--- src/rtl/updown_counter_fsm.sv ---
// -----------------------------------------------------------------------------
// updown_counter_fsm
//
// Parametrised up/down counter with a small control FSM. It counts over the
// range 0..MAX, supports a synchronous parallel load, wraps or saturates at the
// range boundaries, and presents the count in binary or Gray coding. A
// registered terminal-count pulse marks the cycle after each landing on the
// terminal value for the current direction.
//
// Parameters:
//   WIDTH    - counter width in bits (>= 2)
//   MAX      - highest count value, MAX <= 2**WIDTH-1
//   SATURATE - 0: wrap at the boundaries, 1: hold at the boundary and HALT
//
// Ports:
//   clk   in  1      rising-edge clock
//   reset in  1      synchronous, active-high reset
//   en    in  1      count enable, one step per cycle
//   P     in  1      direction, 0 = up, 1 = down
//   load  in  1      synchronous parallel load strobe
//   d     in  WIDTH  load value, clamped to MAX
//   gray  in  1      output coding, 0 = binary, 1 = Gray
//   y     out WIDTH  count value in the selected coding
//   tc    out 1      registered terminal-count pulse
//   st    out 2      FSM state: 00 IDLE, 01 UP, 10 DOWN, 11 HALT
// -----------------------------------------------------------------------------
module updown_counter_fsm #(
   parameter int WIDTH    = 3,
   parameter int MAX      = 2**WIDTH - 1,
   parameter int SATURATE = 0
) (
   input  logic             clk,
   input  logic             reset,
   input  logic             en,
   input  logic             P,
   input  logic             load,
   input  logic [WIDTH-1:0] d,
   input  logic             gray,
   output logic [WIDTH-1:0] y,
   output logic             tc,
   output logic [1:0]       st
);

   typedef enum logic [1:0] {
      ST_IDLE = 2'b00,
      ST_UP   = 2'b01,
      ST_DOWN = 2'b10,
      ST_HALT = 2'b11
   } state_t;

   localparam logic [WIDTH-1:0] MAX_V  = WIDTH'(MAX);
   localparam logic [WIDTH-1:0] ZERO_V = {WIDTH{1'b0}};
   localparam logic [WIDTH-1:0] ONE_V  = {{(WIDTH-1){1'b0}}, 1'b1};
   localparam logic             SAT_V  = (SATURATE != 0);

   // Binary to reflected Gray code.
   function automatic logic [WIDTH-1:0] bin2gray(input logic [WIDTH-1:0] b);
      return b ^ {1'b0, b[WIDTH-1:1]};
   endfunction

   logic [WIDTH-1:0] cnt_r;
   state_t           state_r;
   logic             tc_r;

   logic [WIDTH-1:0] cnt_nxt_s;
   state_t           state_nxt_s;
   logic             tc_nxt_s;
   state_t           state_hold_s;

   // State the FSM keeps when nothing else moves it; HALT is not a legal
   // resting state in wrap mode, so it recovers to IDLE.
   always_comb begin
      state_hold_s = state_r;
      case (state_r)
         ST_IDLE: state_hold_s = ST_IDLE;
         ST_UP:   state_hold_s = ST_UP;
         ST_DOWN: state_hold_s = ST_DOWN;
         ST_HALT: begin
            if (SAT_V) begin
               state_hold_s = ST_HALT;
            end else begin
               state_hold_s = ST_IDLE;
            end
         end
         default: state_hold_s = ST_IDLE;
      endcase
   end

   // Next-state, next-count and terminal-count decode; load beats count.
   // A HALT exit needs no special casing: at a held boundary, stepping toward
   // it re-enters the saturate-hold path and stepping away is a normal step.
   always_comb begin
      cnt_nxt_s   = cnt_r;
      state_nxt_s = state_hold_s;
      tc_nxt_s    = 1'b0;
      if (load) begin
         if (d > MAX_V) begin
            cnt_nxt_s = MAX_V;
         end else begin
            cnt_nxt_s = d;
         end
         state_nxt_s = ST_IDLE;
         tc_nxt_s    = 1'b0;
      end else if (en) begin
         if (!P) begin
            if (cnt_r != MAX_V) begin
               cnt_nxt_s   = cnt_r + ONE_V;
               state_nxt_s = ST_UP;
               tc_nxt_s    = (cnt_r + ONE_V == MAX_V);
            end else if (SAT_V) begin
               cnt_nxt_s   = MAX_V;
               state_nxt_s = ST_HALT;
               tc_nxt_s    = 1'b0;
            end else begin
               // Wrap lands on 0, which is not terminal while counting up.
               cnt_nxt_s   = ZERO_V;
               state_nxt_s = ST_UP;
               tc_nxt_s    = 1'b0;
            end
         end else begin
            if (cnt_r != ZERO_V) begin
               cnt_nxt_s   = cnt_r - ONE_V;
               state_nxt_s = ST_DOWN;
               tc_nxt_s    = (cnt_r == ONE_V);
            end else if (SAT_V) begin
               cnt_nxt_s   = ZERO_V;
               state_nxt_s = ST_HALT;
               tc_nxt_s    = 1'b0;
            end else begin
               // Wrap lands on MAX, which is not terminal while counting down.
               cnt_nxt_s   = MAX_V;
               state_nxt_s = ST_DOWN;
               tc_nxt_s    = 1'b0;
            end
         end
      end else begin
         cnt_nxt_s   = cnt_r;
         state_nxt_s = state_hold_s;
         tc_nxt_s    = 1'b0;
      end
   end

   // Count, state and terminal-count registers with synchronous reset.
   always_ff @(posedge clk) begin
      if (reset) begin
         cnt_r   <= ZERO_V;
         state_r <= ST_IDLE;
         tc_r    <= 1'b0;
      end else begin
         cnt_r   <= cnt_nxt_s;
         state_r <= state_nxt_s;
         tc_r    <= tc_nxt_s;
      end
   end

   // Output coding is a live decode of the registered count.
   always_comb begin
      if (gray) begin
         y = bin2gray(cnt_r);
      end else begin
         y = cnt_r;
      end
   end

   assign tc = tc_r;
   assign st = state_r;

endmodule

--- config.mk ---
export PLATFORM = ihp-sg13g2
export DESIGN_NAME = updown_counter_fsm
export DESIGN_NICKNAME = d
export VERILOG_FILES = /design/src/rtl/updown_counter_fsm.sv
export SDC_FILE = /design/constraint.sdc
export NUM_CORES = 1
export LEC_CHECK = 0
export ABC_AREA = 0
export BUFFER_PORTS_ARGS = -buffer_cell sg13g2_buf_2
export CAP_MARGIN = 0
export CORE_AREA = 18 18 81 84
export CTS_CLUSTER_SIZE = 5
export DETAILED_ROUTE_END_ITERATION = 12
export DIE_AREA = 0 0 99 102
export PLACE_DENSITY_LB_ADDON = 0.15
export SYNTH_ARGS = -nofsm -noshare
export SYNTH_HDL_FRONTEND = slang
export SYNTH_SLANG_ARGS = --single-unit
export TNS_END_PERCENT = 10
--- constraint.sdc ---
create_clock -name clk -period 0.8 [get_ports clk]
set_input_delay 0.08 -clock clk [delete_from_list [all_inputs] [get_ports clk]]
set_output_delay 0.08 -clock clk [all_outputs]
set_load 0.02 [all_outputs]
--- ihp-sg13g2_excerpts/config.mk ---
# Some lines of ihp-sg13g2/config.mk
# A value set with ?= is a default, which the design's own settings replace.
export DONT_USE_CELLS += \
sg13g2_lgcp_1 \
sg13g2_sighold \
sg13g2_slgcp_1 \
sg13g2_dfrbp_2
export MIN_ROUTING_LAYER    ?= Metal2
export MAX_ROUTING_LAYER    ?= Metal5
--- ihp-sg13g2_excerpts/tech.lef ---
# Some lines of ihp-sg13g2/lef/sg13g2_tech.lef
LAYER Metal1
  TYPE ROUTING ;
  DIRECTION HORIZONTAL ;
  PITCH 0.42 ;
  WIDTH 0.16 ;
END Metal1
LAYER Metal2
  TYPE ROUTING ;
  DIRECTION VERTICAL ;
  PITCH 0.48 ;
  WIDTH 0.20 ;
END Metal2
LAYER Metal3
  TYPE ROUTING ;
  DIRECTION HORIZONTAL ;
  PITCH 0.42 ;
  WIDTH 0.20 ;
END Metal3
LAYER Metal4
  TYPE ROUTING ;
  DIRECTION VERTICAL ;
  PITCH 0.48 ;
  WIDTH 0.20 ;
END Metal4
LAYER Metal5
  TYPE ROUTING ;
  DIRECTION HORIZONTAL ;
  PITCH 0.42 ;
  WIDTH 0.20 ;
END Metal5
# Some lines of ihp-sg13g2/lef/sg13g2_stdcell.lef
SITE CoreSite
  CLASS CORE ;
  SIZE 0.48 BY 3.78 ;
END CoreSite
--- ihp-sg13g2_excerpts/setRC.tcl ---
# Some lines of ihp-sg13g2/setRC.tcl
# kohm/um and pF/um, for estimates until the routed wires are extracted.
set_layer_rc -layer Metal2 -resistance 2.53519E-03 -capacitance 1.69121E-04
set_layer_rc -layer Metal3 -resistance 1.54329E-03 -capacitance 1.82832E-04
set_layer_rc -layer Metal4 -resistance 6.31424E-04 -capacitance 1.66454E-04
set_layer_rc -layer Metal5 -resistance 6.84051E-04 -capacitance 8.57431E-05
set_wire_rc -signal -resistance 2.07259E-03 -capacitance 1.73072E-04
set_wire_rc -clock -resistance 2.48603E-03 -capacitance 1.44812E-04
--- ihp-sg13g2_excerpts/cells.lib ---
/* An excerpt, not the whole library; the values are those that the flow read. It holds, for a
   selection of cell families, the type with the most instances after synthesis. Some cells of the
   worst setup path after synthesis are included. Delay tables are given for some arcs of that path,
   cut to the rows and columns near its slews and loads. Of an arc's conditions, only those that set
   its delay on the path are kept. Everything else is left out. */
/* ihp-sg13g2/lib/sg13g2_stdcell_typ_1p20V_25C.lib */
library (sg13g2_stdcell_typ_1p20V_25C) {
  delay_model : table_lookup;
  capacitive_load_unit (1,pf);
  leakage_power_unit : "1pW";
  time_unit : "1ns";
  voltage_unit : "1V";
  nom_temperature : 25;
  nom_voltage : 1.2;
  operating_conditions (sg13g2_stdcell_typ_1p20V_25C) {
    process : 1;
    temperature : 25;
    voltage : 1.2;
  }
  lu_table_template (TIMING_DELAY_7x7ds1) {
    variable_1 : input_net_transition;
    variable_2 : total_output_net_capacitance;
  }
  cell (sg13g2_a21oi_1) {
    area : 9.072;
    cell_leakage_power : 114.477;
    pin (Y) {
      direction : "output";
      function : "!((A1*A2)+B1)";
      timing () {
        related_pin : "A2";
        timing_sense : negative_unate;
        timing_type : combinational;
        cell_rise (TIMING_DELAY_7x7ds1) {
          index_1 ("0.0186, 0.0966");
          index_2 ("0.001, 0.0234");
          values ( \
            "0.0549455, 0.186451", \
            "0.0831245, 0.219637" \
          );
        }
      }
    }
    pin (A1) {
      direction : "input";
      capacitance : 0.00301392;
    }
    pin (A2) {
      direction : "input";
      capacitance : 0.00304949;
    }
    pin (B1) {
      direction : "input";
      capacitance : 0.00287829;
    }
  }
  cell (sg13g2_and3_1) {
    area : 12.7008;
    pin (X) {
      direction : "output";
      function : "(A*B*C)";
      timing () {
        related_pin : "C";
        timing_sense : positive_unate;
        timing_type : combinational;
        cell_rise (TIMING_DELAY_7x7ds1) {
          index_1 ("0.0186, 0.0966");
          index_2 ("0.001, 0.0234");
          values ( \
            "0.102966, 0.178324", \
            "0.132, 0.208011" \
          );
        }
      }
    }
    pin (A) {
      direction : "input";
      capacitance : 0.00253572;
    }
    pin (B) {
      direction : "input";
      capacitance : 0.00251441;
    }
    pin (C) {
      direction : "input";
      capacitance : 0.00252248;
    }
  }
  cell (sg13g2_dfrbpq_1) {
    area : 48.9888;
    cell_leakage_power : 510.516;
    pin (Q) {
      direction : "output";
      function : "IQ";
      timing () {
        related_pin : "CLK";
        timing_sense : non_unate;
        timing_type : rising_edge;
        cell_rise (TIMING_DELAY_7x7ds1) {
          index_1 ("0.0186, 0.0966");
          index_2 ("0.0234, 0.039");
          values ( \
            "0.221556, 0.264872", \
            "0.259702, 0.303134" \
          );
        }
      }
    }
    pin (CLK) {
      direction : "input";
      capacitance : 0.00276968;
    }
    pin (D) {
      direction : "input";
      capacitance : 0.00141962;
    }
    pin (RESET_B) {
      direction : "input";
      capacitance : 0.00508666;
    }
    ff (IQ,IQN) {
      clear : "RESET_B'";
      clocked_on : "CLK";
      next_state : "D";
    }
  }
  cell (sg13g2_inv_1) {
    area : 5.4432;
    cell_leakage_power : 63.0032;
    pin (Y) {
      direction : "output";
      function : "!(A)";
    }
    pin (A) {
      direction : "input";
      capacitance : 0.00286745;
    }
  }
  cell (sg13g2_nand2_1) {
    area : 7.2576;
    cell_leakage_power : 81.2456;
    pin (Y) {
      direction : "output";
      function : "!(A*B)";
    }
    pin (A) {
      direction : "input";
      capacitance : 0.00288593;
    }
    pin (B) {
      direction : "input";
      capacitance : 0.00297812;
    }
  }
  cell (sg13g2_nor2b_1) {
    area : 9.072;
    cell_leakage_power : 130.258;
    pin (Y) {
      direction : "output";
      function : "!(A+!B_N)";
    }
    pin (A) {
      direction : "input";
      capacitance : 0.00292348;
    }
    pin (B_N) {
      direction : "input";
      capacitance : 0.00226593;
    }
  }
  cell (sg13g2_o21ai_1) {
    area : 9.072;
    pin (Y) {
      direction : "output";
      function : "!((A1+A2)*B1)";
      timing () {
        related_pin : "A2";
        timing_sense : negative_unate;
        timing_type : combinational;
        cell_fall (TIMING_DELAY_7x7ds1) {
          index_1 ("0.0186, 0.0966");
          index_2 ("0.001, 0.0234, 0.039");
          values ( \
            "0.0393224, 0.133673, 0.19786", \
            "0.0625656, 0.168741, 0.233757" \
          );
        }
      }
    }
    pin (A1) {
      direction : "input";
      capacitance : 0.00337155;
    }
    pin (A2) {
      direction : "input";
      capacitance : 0.0033406;
    }
    pin (B1) {
      direction : "input";
      capacitance : 0.00320963;
    }
  }
  cell (sg13g2_xor2_1) {
    area : 14.5152;
    pin (X) {
      direction : "output";
      function : "(A^B)";
      timing () {
        related_pin : "A";
        timing_sense : positive_unate;
        timing_type : combinational;
        when : "!B";
        cell_rise (TIMING_DELAY_7x7ds1) {
          index_1 ("0.0966, 0.174");
          index_2 ("0.001, 0.0234");
          values ( \
            "0.108702, 0.241829", \
            "0.133612, 0.266107" \
          );
        }
      }
    }
    pin (A) {
      direction : "input";
      capacitance : 0.00574527;
    }
    pin (B) {
      direction : "input";
      capacitance : 0.00513561;
    }
  }
}
Cells and area after synthesis, for the excerpt's cell types
- cells by type (cell ; number ; total area (um^2)):
    dfrbpq_1 ; 6 ; 293.9
    nor2b_1 ; 5 ; 45.4
    a21oi_1 ; 4 ; 36.3
    nand2_1 ; 4 ; 29.0
    inv_1 ; 4 ; 21.8
    o21ai_1 ; 3 ; 27.2
    xor2_1 ; 2 ; 29.0
    and3_1 ; 1 ; 12.7
    other types (11) ; 15 ; 161.4
    all cells ; 44 ; 656.7

Slew, load and delay along the worst setup path after synthesis
Ideal clock, no wire load.
- path kind: register -> register
- launch clock arrival: 0.0000 ns
- arc by arc (cell ; pins ; edge in and out ; input slew (ns) ; load (pF) ; cell delay (ns)):
    dfrbpq_1 ; CLK to Q ; rise to rise ; 0.0000 ; 0.0274 ; 0.2236
    xor2_1 ; A to X ; rise to rise ; 0.1193 ; 0.0057 ; 0.1437
    and3_1 ; C to X ; rise to rise ; 0.0817 ; 0.0035 ; 0.1350
    o21ai_1 ; A2 to Y ; rise to fall ; 0.0346 ; 0.0030 ; 0.0528
    a21oi_1 ; A2 to Y ; fall to rise ; 0.0421 ; 0.0014 ; 0.0659
- arrival: 0.6210 ns
- data required time: 0.6775 ns
- setup slack: 0.0564 ns

==> metrics.yaml <==
fill_cells: 295
yosysSeqAreaShare_pct: 44.8
synth_xor_area_share_pct: 8.84
vias_per_cell: 4.86
grt_max_degree: 9
io_buffers: 14
rr_endpoint: "cnt_r[2]$_SDFFE_PP0P_"
status: "finished clean"
vias: 335
worstHoldPathType: "in2reg"
clk_latency_ns: 0.15
first_iter_violations: 19
fin_area_um2: 900
clock_path_buffers: 2
start_util_pct: 16.4
die_x_um: 99
setup_ws_ns: 0.0496
grt-ovfl-total: 0
dieArea_mm2: 0.0101
cp_max_fo: 4
crit_end: "y[0]"
min_period_ns: 0.750
globalplace.congestion: 0.465
r2r_cells: 5
fin_crit_sh_pct: 93.8
clock.fmax_mhz: 1330
postPlaceCellArea_um2: 835
dp_slack_ns: 0.0286
yosys.area_share.simple_pct: 23.5
cts_num_sinks: 6
rsz0062_at_grt: "yes"
ant_nets: 0
yosys_warnings: 1
r2r_start: "cnt_r[0]$_SDFFE_PP0P_"
synth_cell_types: 19
instances_no_fill: 69
synth_seq_cells: 6
finalSetupViolations: 0
drive_gt1_share_pct: 34.8
areaGrowthSynthToFinish_pct: 37.0
wl_per_cell_um: 21.1
ys.flop_type: "dfrbpq_1"
tightest_slew_ns: 0.110
yosysMostFrequentCell: "dfrbpq_1"
drc: 0
placedCellCount: 65
seqCellArea_um2: 299
p_per_area_mw_per_mm2: 780
slew_violations: 0
synthMuxAreaShare_pct: 2.76
end_kind: "output pin"
avgSynthCellArea_um2: 14.9
required_ns: 0.72
core_area_mm2: 0.00401
cts-root-buf: "buf_2"
cp-startpoint: "cnt_r[1]$_SDFFE_PP0P_"
path_class: "reg2out"
cpPeakStageDelay_ns: 0.21
synth_comb_area_leader: "simple AND/OR/NAND/NOR gates"
cp.arrival_ns: 0.67
grt_use_total_pct: 2.34
finalHoldViolCount: 0
relSlewSlack_pct: 95.6
nNetsFinal: 80
path_clk_slew_ns: 0.04
die_h_um: 102
netlist_area_um2: 657
htree_levels: 1
rrSetupSlack_ns: 0.05
synth_top_area_cell: "dfrbpq_1"
antenna_found_initial: 0
synth_top_area_share_pct: 44.8
taps: 0
cts_tree: "done"
holdBufCountCts: 0
cap_violations: 0
slowest_stage: "dfrbpq_2"
synth_area_leaders: "dfrbpq_1 (45%), nor2b_1 (6.9%), a21oi_1 (5.5%), a22oi_1 (5.0%), nand2_1 (4.4%)"
ir_drop_mv: 2.75
drv_fanout: 0
diodes: 0
synthTopCellsByCount: "dfrbpq_1 (6), nor2b_1 (5), a21oi_1 (4), inv_1 (4), nand2_1 (4)"
clock_skew_ns: 0.00266
p_leak_nw: 196
grt_pass1_wl_um: 2350
cp_cell_sequence: "buf_8 -> nand2_2 -> xnor2_1 -> buf_2"
row_count: 17
hpwl_um: 1170
routed_wl_um: 1460
multi_input_area_um2: 336
start_kind: "register"
netlist_instances: 44
drtPass1Iterations: 4
synth-compound-area-share_pct: 14.6
numCtsBuffers: 3
grt_pass1_vias: 401
top_level_ports: 15
## stage by stage
stage	util (%)	hold slack (ns)	TNS, ns	power [W]
after detailed placement	20.8	0.259	0	0.000547
after global routing	22.4	0.0871	-0.0489	0.000746
after floorplan	-	0.133	0	0.000498
final	22.4	0.0989	0	0.000702
after CTS	21.6	0.0940	0	0.000704
after global placement	20.8	0.258	0	0.000547
## layout make-up
| type | count | area share, % |
|---|---|---|
| Multi-Input combinational cell | 32 | 37.3 |
| Sequential cell | 6 | 33.3 |
| Timing Repair Buffer | 18 | 19.2 |
| Tie cell | 6 | 4.84 |
| Clock buffer | 3 | 3.02 |
| Inverter | 4 | 2.42 |
## layer usage
metal	wire length [µm]	vias to the layer above	track usage [%]
Metal2	752	139	5.69
Metal1	-	196	-
Metal3	703	0	3.83
Metal5	0	-	0
Metal4	0	0	0
## flip-flops by register name (all words and copies together) (netlist names)
name / flops
tc: 1
st: 2
cnt_r: 3
## critical path: cells and delay by family (launching register included)
| kind | cells | cell delay [ns] |
|---|---|---|
| xor gates and xnor gates | 1 | 0.09 |
| buffers and inverters | 2 | 0.18 |
| and+or+nand+nor | 1 | 0.04 |
| DFF | 1 | 0.21 |
## worst min-delay path by stage
stage / cells past startpoint / endpoint / from / slack, ns
final: 2 / cnt_r[1]$_SDFFE_PP0P_ / reset / 0.1
after global routing: 2 / cnt_r[0]$_SDFFE_PP0P_ / reset / 0.09
after CTS: 2 / cnt_r[0]$_SDFFE_PP0P_ / reset / 0.09
after detailed placement: 2 / cnt_r[1]$_SDFFE_PP0P_ / reset / 0.26
after global placement: 3 / cnt_r[0]$_SDFFE_PP0P_ / d[0] / 0.26
after floorplan: 1 / cnt_r[0]$_SDFFE_PP0P_ / reset / 0.13
## repair_timing
action	CTS	global route
pin swaps	0	5
resized for setup	3	4
setup buffers	0	2
setup endpoints to repair	2	3
## layout by cell type, fill, tap and decap left out, drive strengths merged
cell type,n
buf,21
tiehi,6
nor2b,6
dfrbpq,6
inv,4
nand2,4
a21oi,4
a22oi,3
o21ai,3
xnor2,2
xor2,2
nor3,2
and2,1
nor2,1
nor4,1
and3,1
nand2b,1
mux2,1
## where the power goes
group / total (W) / switching [W] / internal [W]
logic: 0.000119 / 0.0000594 / 0.0000592
clock network: 0.000148 / 0.0000741 / 0.0000738
registers: 0.000435 / 0.00000998 / 0.000425
total: 0.000702 / 0.000143 / 0.000558
## kinds of logic (layout without fill, tap and decap cells)
logic type,after synthesis,after routing
AOI/OAI and AO/OA,10,10
xor gates and xnor gates,4,4
buffers and inverters,5,25
DFF,6,6
muxes,1,1
other,1,6
and+or+nand+nor,17,17
Power figures use the tool's default switching activity.
